**src/rtl/i2s_receiver.sv**
```systemverilog
// rtl/i2s_receiver.sv - I2S serial audio receiver producing left/right sample pairs
//
// Purpose: deserialises an I2S stream (MSB first, WS leading the slot MSB by
// one bit period) into DATA_WIDTH-bit left/right words. Words are
// left-justified: short slots are zero padded, bits beyond DATA_WIDTH are
// dropped.
//
// Ports:
//   serial_clk    bit clock, all state changes on its rising edge
//   reset         asynchronous active-low reset
//   word_select   I2S WS (0 = left slot, 1 = right slot)
//   sound_bit_in  serial data, MSB first
//   left_sample   last complete left word
//   right_sample  last complete right word
//   sample_valid  one-cycle pulse when a new left/right pair is presented
//   frame_error   one-cycle pulse on a slot whose length differs from SLOT_WIDTH
//   bit_counter   bits received so far in the current slot (saturates at 63)
//
// Configuration macro: I2S_RX_FRAME_CHECK_EN enables slot length checking;
// when undefined, frame_error is tied low and every right slot updates outputs.

module i2s_receiver #(
  parameter int DATA_WIDTH = 24,
  parameter int SLOT_WIDTH = 32
) (
  input  logic                  serial_clk,
  input  logic                  reset,
  input  logic                  word_select,
  input  logic                  sound_bit_in,
  output logic [DATA_WIDTH-1:0] left_sample,
  output logic [DATA_WIDTH-1:0] right_sample,
  output logic                  sample_valid,
  output logic                  frame_error,
  output logic [5:0]            bit_counter
);

  if (DATA_WIDTH < 8 || DATA_WIDTH > 32 || SLOT_WIDTH < DATA_WIDTH || SLOT_WIDTH > 32)
  begin : g_param_check
    $error("i2s_receiver: illegal DATA_WIDTH/SLOT_WIDTH");
  end

  typedef enum logic [1:0] {SYNC, LEFT, RIGHT} state_t;

  state_t                state;
  logic                  ws_d;
  logic                  ws_edge;
  logic                  update_ok;
  logic [DATA_WIDTH-1:0] shift;
  logic [DATA_WIDTH-1:0] left_hold;
  logic [DATA_WIDTH-1:0] word;

  assign ws_edge = (word_select != ws_d);

  // Bit n of the slot lands at position DATA_WIDTH-1-n, which gives the
  // left-justified, zero-padded word directly; bits past DATA_WIDTH match no
  // position and are dropped.
  always_comb begin
    word = shift;
    for (int i = 0; i < DATA_WIDTH; i++) begin
      if (int'(bit_counter) == DATA_WIDTH - 1 - i) word[i] = sound_bit_in;
    end
  end

`ifdef I2S_RX_FRAME_CHECK_EN
  logic slot_bad;
  logic frame_error_q;
  // Slot length includes the final bit sampled on the WS edge itself.
  assign slot_bad    = (({1'b0, bit_counter} + 7'd1) != 7'(SLOT_WIDTH));
  assign update_ok   = !slot_bad;
  assign frame_error = frame_error_q;
`else
  assign update_ok   = 1'b1;
  assign frame_error = 1'b0;
`endif

  always_ff @(posedge serial_clk or negedge reset) begin
    if (!reset) begin
      state        <= SYNC;
      ws_d         <= 1'b0;
      shift        <= '0;
      left_hold    <= '0;
      left_sample  <= '0;
      right_sample <= '0;
      sample_valid <= 1'b0;
      bit_counter  <= '0;
`ifdef I2S_RX_FRAME_CHECK_EN
      frame_error_q <= 1'b0;
`endif
    end else begin
      ws_d         <= word_select;
      sample_valid <= 1'b0;
`ifdef I2S_RX_FRAME_CHECK_EN
      frame_error_q <= 1'b0;
`endif
      case (state)
        SYNC: begin
          // Only a 1->0 edge marks the start of a left slot.
          if (ws_edge && !word_select) begin
            state       <= LEFT;
            shift       <= '0;
            bit_counter <= '0;
          end
        end
        LEFT, RIGHT: begin
          if (!ws_edge) begin
            shift <= word;
            if (bit_counter != 6'd63) bit_counter <= bit_counter + 6'd1;
          end else begin
`ifdef I2S_RX_FRAME_CHECK_EN
            frame_error_q <= slot_bad;
`endif
            shift       <= '0;
            bit_counter <= '0;
            if (state == LEFT && word_select) begin
              left_hold <= word;
              state     <= RIGHT;
            end else if (state == RIGHT && !word_select) begin
              if (update_ok) begin
                left_sample  <= left_hold;
                right_sample <= word;
                sample_valid <= 1'b1;
              end
              state <= LEFT;
            end else begin
              // Edge direction disagrees with the slot we think we are in.
              state <= SYNC;
            end
          end
        end
        default: state <= SYNC;
      endcase
    end
  end

endmodule

```
**config.mk**
```make
export PLATFORM = ihp-sg13g2
export DESIGN_NAME = i2s_receiver
export DESIGN_NICKNAME = d
export VERILOG_FILES = /design/src/rtl/i2s_receiver.sv
export SDC_FILE = /design/constraint.sdc
export NUM_CORES = 1
export LEC_CHECK = 0
export BUFFER_PORTS_ARGS = -buffer_cell sg13g2_buf_4
export CORE_MARGIN = 20
export CORE_UTILIZATION = 35
export CTS_BUF_LIST = sg13g2_buf_4 sg13g2_buf_8
export CTS_CLUSTER_DIAMETER = 80
export DETAILED_ROUTE_END_ITERATION = 6
export GPL_TIMING_DRIVEN = 0
export SLEW_MARGIN = 15
export SYNTH_ARGS = -nofsm -noshare
export SYNTH_HDL_FRONTEND = slang
export SYNTH_SLANG_ARGS = --single-unit
```
**constraint.sdc**
```tcl
create_clock -name serial_clk -period 1 [get_ports serial_clk]
set_input_delay 0.05 -clock serial_clk [delete_from_list [all_inputs] [get_ports serial_clk]]
set_output_delay 0.05 -clock serial_clk [all_outputs]
set_load 0.02 [all_outputs]
```
==> results of run 1 <==
layer usage:
metal,wire length (um),global-route usage
Metal5,27,0
Metal4,2357,0.009244
Metal3,9698,0.1146
Metal2,11470,0.1842
report_power, final:
part | internal [mW] | switching, mW
logic | 1.21 | 0.881
clock network | 1.29 | 1.08
registers | 6.13 | 0.110
synth_stat cells (8+ instances only):
cell type and n:
a22oi_1 24, nand2_1 28, nor2_1 15, nand4_1 8, a21o_1 18, buf_2 17
mux2_1 73, nand3_1 43, nor3_1 13, buf_4 8, a21oi_1 16, dfrbpq_1 106
final timing paths:
check,start,end
setup / recovery,bit_counter[4],right_sample[21]
hold / removal,sound_bit_in,shift[23]
setup reg to reg,bit_counter[4],right_sample[21]
hold reg to reg,shift[23],shift[23]
max in group asynchronous,reset,left_sample[6]
min in group asynchronous,reset,left_sample[18]
cells by family after synthesis:
family / Yosys count
AO/OA/AOI/OAI: 66
XOR/XNOR: 1
buffers and inverters: 45
flip-flops: 106
multiplexers: 73
other: 1
AND/OR/NAND/NOR: 136
sequential cells by signal, indices dropped and copies added, names as in the netlist:
name	count
state	2
bit_counter	6
ws_d	1
right_sample	24
left_sample	24
shift	24
left_hold	24
sample_valid	1
layout by cell type (no fill, tap or decap), types with 24 or more instances in the layout:
| cell | count |
|---|---|
| buf_1 | 98 |
| dfrbpq_1 | 97 |
| mux2_1 | 73 |
| buf_4 | 63 |
| buf_8 | 47 |
| nand3_1 | 43 |
| buf_16 | 35 |
| nand2_1 | 25 |
| a22oi_1 | 24 |
final cells by class:
class	instances	area, um^2	area share
tie cells	1	7.258	0.0005424
clock inverters	15	81.65	0.006102
multi-input cells	276	3511	0.2624
plain buffers	31	809.2	0.06047
clock buffers	17	401.0	0.02997
inverters	7	43.55	0.003254
flip-flops and latches	106	5209	0.3893
repair buffers	217	3319	0.2480
tightest hold or removal path: stages:
cell	delay, ns
buf_4	0.07
buf_1	0.11
nand4_1	0.06
o21ai_1	0.04
through the flow:
| stage | total power, mW | instance area (um^2) | util | hold WS (ns) | setup TNS [ns] |
|---|---|---|---|---|---|
| after floorplan | 6.897 | 9012 | - | 0.08223 | 0 |
| after global placement | 7.349 | 9854 | 0.3978 | 0.1547 | -6.747 |
| after detailed placement | 7.450 | 10220 | 0.4127 | 0.1568 | -39.55 |
| after CTS | 10.54 | 12810 | 0.5172 | 0.09762 | -3.570 |
| after global routing | 11.03 | 13380 | 0.5402 | 0.1096 | -9.990 |
| final | 10.70 | 13380 | 0.5402 | 0.1246 | -6.662 |
what timing repair did:
action                                  CTS  global route
setup buffers                            81            37
endpoints found under the setup margin   99            95
hold buffers                              1             0
endpoints found under the hold margin     1             0
cloned                                    0             0
gates resized for setup                 198            44
pin swaps                                86            43
==> results.sh, run 1 <==
export IMPL_outcome="finished with violations"
export IMPL_violations="max-fanout violations, negative setup slack"
export IMPL_worstSetupStartpointType="register"
export IMPL_drv_fanout=1
export IMPL_layout_drive_gt1_share=0.3328
export IMPL_cts_path_max_buffers=2
export IMPL_worst_hold_path_type="input port to register"
export IMPL_dpl_hpwl_um=14520
export IMPL_syn_inst=428
export IMPL_setup_viol=76
export IMPL_numCtsBuffers=17
export IMPL_skew_ns=0.007555
export IMPL_io_pin_count=60
export IMPL_post_synth_top_area_fraction=0.5774
export IMPL_synth_cell_area_um2=8994
export IMPL_clkTransAtPathRegs_ns=0.03
export IMPL_drt_iter0_drc=331
export IMPL_syn_nets=432
export IMPL_wl_per_cell_um=35.16
export IMPL_grt_pass1_vias=4489
export IMPL_globalRouteTotalUtil=0.07487
export IMPL_final_max_slew_viol_count=0
export IMPL_synth_top_cell_by_area="dfrbpq_1"
export IMPL_io_buffers=58
export IMPL_cp_max_fo=6
export IMPL_ff2ff_setup_slack_ns=-0.19
export IMPL_wl_um=23560
export IMPL_nNetsFinal=661
export IMPL_clock_latency_ns=0.24
export IMPL_ctsHtreeMaxLevel=4
export IMPL_synth_comb_area_leader="multiplexers"
export IMPL_rows=41
export IMPL_ys_flop_type="dfrbpq_1"
export IMPL_peakVddDrop_mv=6.287
export IMPL_routabilityCongestion=0.4820
export IMPL_grt_first_pass_wirelength_um=33240
export IMPL_start_util=0.3631
export IMPL_cp_top_family="buffers and inverters"
export IMPL_crit_buf_inv=3
export IMPL_p_leak_nw=863.6
export IMPL_die_width_um=200.3
export IMPL_crit_cells=7
export IMPL_synth_warnings=1
export IMPL_vias=4542
export IMPL_synth_area_leaders="dfrbpq_1 58%, mux2_1 15%, nand3_1 4.3%, a22oi_1 2.9%, a21o_1 2.5%"
export IMPL_ant_nets=0
export IMPL_dp_cells=537
export IMPL_crit_required_ns=1.12
export IMPL_worst_slew_pin_slew_ns=0.2589
export IMPL_crit_chain="buf_16 > buf_1 > nor4_2 > buf_2 > nand2_1 > a21o_1 > mux2_1"
export IMPL_rsz0062_at_grt="true"
export IMPL_ff2ff_path_depth=7
export IMPL_dieArea_um2=40120
export IMPL_ys_ff_latch=106
export IMPL_core_um2=24770
export IMPL_vias_per_cell=6.779
export IMPL_slowest_delay_ns=0.21
export IMPL_ys_seq_area_frac=0.5774
export IMPL_synthDistinctLibCells=32
export IMPL_worst_slack_ns=-0.1873
export IMPL_slew_headroom=0.8967
export IMPL_synth_compound_area_frac=0.07919
export IMPL_cp_slowest_cell="dfrbpq_2"
export IMPL_power_density_nw_per_um2=799.7
export IMPL_crit_path_end_kind="register"
export IMPL_avgSynthCellArea_um2=21.01
export IMPL_tapCellCount=0
export IMPL_stdcell_count=670
export IMPL_synth_xor_area_frac=0.001614
export IMPL_fill_cells=1229
export IMPL_root_buffer="buf_8"
export IMPL_insertedDiodeCount=0
export IMPL_synthSimpleGateAreaFrac=0.1380
export IMPL_overflow=0
export IMPL_final_hold_viol_count=0
export IMPL_pre_cts_ws_ns=-0.6330
export IMPL_cts_tree="done"
export IMPL_syn2layout_area_growth_pct=48.78
export IMPL_critPathArrivalTime_ns=1.30
export IMPL_die_h_um=200.3
export IMPL_synth_area_mux_share=0.1473
export IMPL_antenna_found_initial=0
export IMPL_grt_max_degree=17
export IMPL_path_class="register to register"
export IMPL_min_period_ns=1.187
export IMPL_clock_sinks=106
export IMPL_first_pass_iters=5
export IMPL_max_freq_mhz=842.2
export IMPL_drcViolationCount=0
export IMPL_post_route_period_util=1.187
export IMPL_min_delay_path_depth=4
export IMPL_drv_cap=0
No activity file was read; power rests on OpenSTA's default activity.
==> run 2, diff against run 1 <==
Settings changed: RECOVER_POWER set to 100, SLEW_MARGIN 15 to unset.
==> run 2 against run 1 <==
Net effect:
- the flow still finishes with violations (max-fanout violations, negative setup slack)
- highest routed layer unchanged
- via count hardly changed
- critical path depth stayed put
- register-to-register slack about the same
- largest power group unchanged
- final area decreased by 2.9%
- critical path type unchanged
- global-route usage stayed put
- critical endpoint unchanged
==> results.sh, run 2 (same netlist as run 1, synthesis figures left out) <==
export IMPL_outcome="finished with violations"
export IMPL_violations="max-fanout violations, negative setup slack"
export IMPL_final_hold_viol_count=0
export IMPL_p_clk_frac=0.224
export IMPL_insertedDiodeCount=0
export IMPL_cp_top_family="buffers and inverters"
export IMPL_slew_headroom=0.8908
export IMPL_globalRouteTotalUtil=0.07487
export IMPL_vias=4543
export IMPL_cts_tree="done"
export IMPL_layout_drive_gt1_share=0.2493
export IMPL_post_route_period_util=1.192
export IMPL_die_width_um=200.3
export IMPL_drv_fanout=1
export IMPL_setup_viol=105
export IMPL_place_area_um2=10220
export IMPL_wl_metal4_um=2270
export IMPL_crit_buf_inv=3
export IMPL_numCtsBuffers=17
export IMPL_internal_power_mw=8.516
export IMPL_swShare=0.1958
export IMPL_worst_slack_ns=-0.1920
export IMPL_nNetsFinal=661
export IMPL_p_leak_nw=873.7
export IMPL_min_delay_path_depth=4
export IMPL_worst_slew_pin_slew_ns=0.2739
export IMPL_rows=41
export IMPL_clkTransAtPathRegs_ns=0.03
export IMPL_start_util=0.3631
export IMPL_overflow=0
export IMPL_p_switching_mw=2.073
export IMPL_dpl_hpwl_um=14520
export IMPL_min_period_ns=1.192
export IMPL_drt_iter0_drc=308
export IMPL_max_freq_mhz=838.9
export IMPL_critPathArrivalTime_ns=1.31
export IMPL_cp_slowest_cell="dfrbpq_2"
export IMPL_grt_max_degree=17
export IMPL_syn2layout_area_growth_pct=44.42
export IMPL_io_pin_count=60
export IMPL_final_common_cell="buf_1"
export IMPL_antenna_found_initial=0
export IMPL_crit_path_end_kind="register"
export IMPL_io_buffers=58
export IMPL_root_buffer="buf_8"
export IMPL_dieArea_um2=40120
export IMPL_core_um2=24770
export IMPL_wl_per_cell_um=35.27
export IMPL_crit_chain="buf_16 > buf_1 > nor4_2 > buf_2 > nand2_1 > a21o_1 > mux2_1"
export IMPL_total_power_mw=10.59
export IMPL_final_max_slew_viol_count=0
export IMPL_power_density_nw_per_um2=815.3
export IMPL_path_class="register to register"
export IMPL_tapCellCount=0
export IMPL_slowest_delay_ns=0.21
export IMPL_wl_metal3_um=9789
export IMPL_cts_path_max_buffers=2
export IMPL_ant_nets=0
export IMPL_pwr_share_seq=0.588
export IMPL_cp_max_fo=6
export IMPL_drcViolationCount=0
export IMPL_wl_metal2_um=11570
export IMPL_die_h_um=200.3
export IMPL_grt_pass1_vias=4489
export IMPL_wl_um=23630
export IMPL_worst_hold_path_type="input port to register"
export IMPL_rsz0062_at_grt="true"
export IMPL_dp_cells=537
export IMPL_peakVddDrop_mv=6.257
export IMPL_crit_required_ns=1.12
export IMPL_mostFrequentLayoutCells="150 x buf_1, 97 x dfrbpq_1, 73 x mux2_1"
export IMPL_ff2ff_path_depth=7
export IMPL_vias_per_cell=6.781
export IMPL_combPwrFrac=0.188
export IMPL_crit_cells=7
export IMPL_routabilityCongestion=0.4820
export IMPL_worstSetupStartpointType="register"
export IMPL_clock_latency_ns=0.24
export IMPL_first_pass_iters=5
export IMPL_clock_sinks=106
export IMPL_final_area_um2=12990
export IMPL_skew_ns=0.008251
export IMPL_stdcell_count=670
export IMPL_ctsHtreeMaxLevel=4
export IMPL_grt_first_pass_wirelength_um=33240
export IMPL_drv_cap=0
## run 2: cell types whose count changed in the layout (fill, tap and decap cells not counted), sizes merged
cell,before,now
buf,264,263
dlygate4sd2,0,1
## run 2: path summary, 6_finish.rpt
check	to	start	slack (ns)
worst max-delay path	right_sample[21]	bit_counter[4]	-0.19
min in group asynchronous	left_sample[18]	reset	0.44
worst min register to register	shift[5]	shift[5]	0.31
max in group asynchronous	left_sample[6]	reset	-0.03
worst max register to register	right_sample[21]	bit_counter[4]	-0.19
worst min-delay path	shift[23]	sound_bit_in	0.13
## run 2: layout make-up
class                           count  area [um^2]
Fill cell                        1267        11780
Sequential cell                   106         5209
Multi-Input combinational cell    276         3496
Timing Repair Buffer              217         2941
Buffer                             31        809.2
Clock buffer                       17        401.0
Clock inverter                     15        81.65
Inverter                            7        43.55
Tie cell                            1        7.258
## run 2: what timing repair did
item | CTS | global route
gates cloned | 0 | 0
hold endpoints to repair | 1 | 0
gates resized for setup | 198 | 44
hold buffers | 1 | 0
setup buffers | 81 | 37
setup endpoints to repair | 99 | 95
pin swaps | 86 | 43
## run 2: power groups by stage
stage | sequential (mW) | clock, mW | combinational [mW]
after floorplan | 6.37 | 0 | 0.530
after global placement | 6.29 | 0 | 1.06
after detailed placement | 6.29 | 0 | 1.16
after CTS | 6.23 | 2.42 | 1.88
after global routing | 6.25 | 2.58 | 2.08
final | 6.23 | 2.37 | 1.99
## run 2: per-stage QoR
stage / worst slack [ns] / utilization / TNS [ns] / hold slack [ns]
detailed placement: -0.6330 / 0.4127 / -39.55 / 0.1568
global route: -0.2171 / 0.5244 / -12.76 / 0.1096
finish: -0.1920 / 0.5244 / -7.511 / 0.1274
global placement: -0.1572 / 0.3978 / -6.747 / 0.1547
CTS: -0.09557 / 0.5172 / -3.570 / 0.09762
floorplan: 0.006905 / - / 0 / 0.08223
## run 2: metal layers
layer	vias to the layer above	GRT usage	share of wire
Metal5	-	0	0.000085
Metal4	2	0.009244	0.096
Metal3	269	0.1146	0.41
Metal2	2172	0.1842	0.49
Metal1	2100	-	-
## run 2: worst register-to-register path, delay by kind of cell, from the launching register on
| family | cells | stage delay (ns) |
|---|---|---|
| simple gates | 2 | 0.26 |
| mux | 1 | 0.13 |
| buf+inv | 3 | 0.32 |
| flops | 1 | 0.21 |
| compound gates | 1 | 0.16 |
==> run 3, diff against run 2 <==
Settings changed: ABC_AREA set to 1.
==> run 3 against run 2 <==
Net effect:
- the flow still finishes with violations (max-fanout violations, negative setup slack)
- clock skew fell by 0.0040 ns
- hold slack improved by 0.083 ns
- final area fell by 7.9%
- sequential power fell by 3.5%
- synthesized area fell by 0.63%
- fmax rose by 14%
- critical path depth rose by 1
- die area fell by 0.50%
- core utilization fell by 4.0 points
- sequential share of layout area rose by 3.5 points
- first-iteration DRC count fell by 28%
- flip-flop and latch count did not move
- critical path type unchanged
- largest power group unchanged
- highest routed layer unchanged
==> results.sh, run 3 <==
export IMPL_outcome="finished with violations"
export IMPL_violations="max-fanout violations, negative setup slack"
export IMPL_place_area_um2=10050
export IMPL_routabilityCongestion=0.4838
export IMPL_numCtsBuffers=17
export IMPL_synthDistinctLibCells=27
export IMPL_final_common_cell="nand2_1"
export IMPL_synth_top_cell_by_area="dfrbpq_1"
export IMPL_insertedDiodeCount=0
export IMPL_min_delay_path_depth=6
export IMPL_worstReg2RegEnd="left_hold[7]"
export IMPL_ant_nets=0
export IMPL_cts_tree="done"
export IMPL_final_max_slew_viol_count=0
export IMPL_antenna_found_initial=0
export IMPL_ys_flop_type="dfrbpq_1"
export IMPL_avgSynthCellArea_um2=17.15
export IMPL_clkTransAtPathRegs_ns=0.04
export IMPL_peakVddDrop_mv=19.07
export IMPL_dp_cells=616
export IMPL_dieArea_um2=39920
export IMPL_ctsHtreeMaxLevel=4
export IMPL_worst_slack_ns=-0.04632
export IMPL_clock_latency_ns=0.23
export IMPL_grt_max_degree=17
export IMPL_rr_startpoint="bit_counter[4]"
export IMPL_overflow=0
export IMPL_drv_fanout=1
export IMPL_synth_warnings=1
export IMPL_wl_metal4_um=962
export IMPL_cp_max_fo=5
export IMPL_worstSetupStartpointType="register"
export IMPL_ys_ff_latch=106
export IMPL_synth_cell_area_um2=8938
export IMPL_worst_hold_path_type="input port to register"
export IMPL_max_freq_mhz=955.7
export IMPL_fin_util=0.4841
export IMPL_power_density_nw_per_um2=765.5
export IMPL_nNetsFinal=698
export IMPL_final_area_um2=11960
export IMPL_syn2layout_area_growth_pct=33.78
export IMPL_synth_area_leaders="dfrbpq_1 58%, nand2_1 14%, nand3_1 10%, mux2_1 4.7%, nand2b_1 2.1%"
export IMPL_first_pass_iters=5
export IMPL_tapCellCount=0
export IMPL_syn_inst=521
export IMPL_layout_drive_gt1_share=0.2679
export IMPL_grt_first_pass_wirelength_um=29250
export IMPL_drcViolationCount=0
export IMPL_wl_um=20040
export IMPL_path_class="register to register"
export IMPL_drt_iter0_drc=223
export IMPL_p_leak_nw=898.6
export IMPL_wl_metal2_um=10280
export IMPL_ys_seq_area_frac=0.5810
export IMPL_globalRouteTotalUtil=0.06584
export IMPL_wl_metal3_um=8770
export IMPL_min_delay_start="word_select"
export IMPL_cts_path_max_buffers=2
export IMPL_post_synth_top_area_fraction=0.5810
export IMPL_root_buffer="buf_8"
export IMPL_synth_common_cells="177 x nand2_1, 106 x dfrbpq_1, 102 x nand3_1"
export IMPL_whs_ns=0.2107
export IMPL_critPathArrivalTime_ns=1.16
export IMPL_vias=4231
export IMPL_vias_per_cell=6.062
export IMPL_crit_required_ns=1.12
export IMPL_die_width_um=199.8
export IMPL_final_hold_viol_count=0
export IMPL_slew_headroom=0.9037
export IMPL_min_to="state[0]"
export IMPL_skew_ns=0.004203
export IMPL_dpl_hpwl_um=14130
export IMPL_synth_most_common_cell="nand2_1"
export IMPL_syn_nets=525
export IMPL_stdcell_count=698
export IMPL_start_util=0.3619
export IMPL_setup_viol=31
export IMPL_wl_per_cell_um=28.70
export IMPL_core_um2=24700
export IMPL_rsz0062_at_grt="true"
export IMPL_io_pin_count=60
export IMPL_drv_cap=0
export IMPL_rows=41
export IMPL_crit_path_end_kind="register"
export IMPL_ff2ff_setup_slack_ns=-0.05
export IMPL_post_route_period_util=1.046
export IMPL_ff2ff_path_depth=8
export IMPL_clock_sinks=106
export IMPL_io_buffers=58
export IMPL_mostFrequentLayoutCells="159 x nand2_1, 102 x nand3_1, 97 x dfrbpq_1"
export IMPL_die_h_um=199.8
export IMPL_worst_slew_pin_slew_ns=0.2415
export IMPL_pre_cts_ws_ns=-0.5407
export IMPL_min_period_ns=1.046
export IMPL_grt_pass1_vias=4193
[run 3: final cells by class]
class	count	area (um^2)
multi-input cells	361	3293
clock buffers	17	401.0
inverters	30	226.8
clock inverters	6	32.66
flip-flops and latches	106	5209
plain buffers	21	598.8
fillers	1385	12740
tie cells	1	7.258
repair buffers	156	2188
[run 3: what timing repair did]
item | 4_1_cts | 5_1_grt
gates resized for setup | 95 | 48
setup buffers | 32 | 30
hold endpoints to repair | 1 | 1
endpoints found under the setup margin | 98 | 108
pin swaps | 30 | 46
[run 3: how the worst max path moves through the flow]
stage | start | to | cells past startpoint
after floorplan | bit_counter[3] | left_hold[0] | 7
after global placement | bit_counter[0] | right_sample[19] | 6
after detailed placement | state[1] | shift[13] | 9
after CTS | ws_d | left_sample[16] | 8
after global routing | bit_counter[4] | right_sample[7] | 7
final | bit_counter[4] | left_hold[7] | 8
[run 3: where the power goes]
| group | switching [mW] | internal, mW |
|---|---|---|
| combinational | 0.468 | 0.395 |
| clock | 1.02 | 1.26 |
| sequential | 0.0649 | 5.95 |
[run 3: worst max-delay path, cell delays in order (launching register included)]
cell	delay (ns)
dfrbpq_2	0.22
buf_2	0.10
nand2_2	0.07
nor2_2	0.11
buf_2	0.13
nand2_1	0.07
nand2b_1	0.09
nand3_1	0.10
nand2_1	0.04
[run 3: kinds of logic (layout without fill, tap and decap cells)]
logic type	Yosys count	after routing	synth area share
other	1	1	0.0008120
multiplexers	23	23	0.04669
AO/OA/AOI/OAI	13	13	0.01339
XOR/XNOR	2	2	0.003248
flip-flops	106	106	0.5810
buffers and inverters	53	230	0.06090
AND/OR/NAND/NOR	323	323	0.2940
[run 3: through the flow]
step	setup TNS [ns]	total power, mW
2_1_floorplan	0	6.360
3_3_place_gp	-5.149	6.640
3_5_place_dp	-28.85	6.687
4_1_cts	-0.4984	9.103
5_1_grt	-3.292	9.428
6_report	-0.3779	9.153
[run 3: per-layer routing]
metal | GRT usage | vias to the layer above | part of all wire
Metal1 | - | 2128 | -
Metal2 | 0.1616 | 1946 | 0.51
Metal4 | 0 | 4 | 0.048
Metal3 | 0.1075 | 153 | 0.44
Metal5 | 0 | - | 0.0012
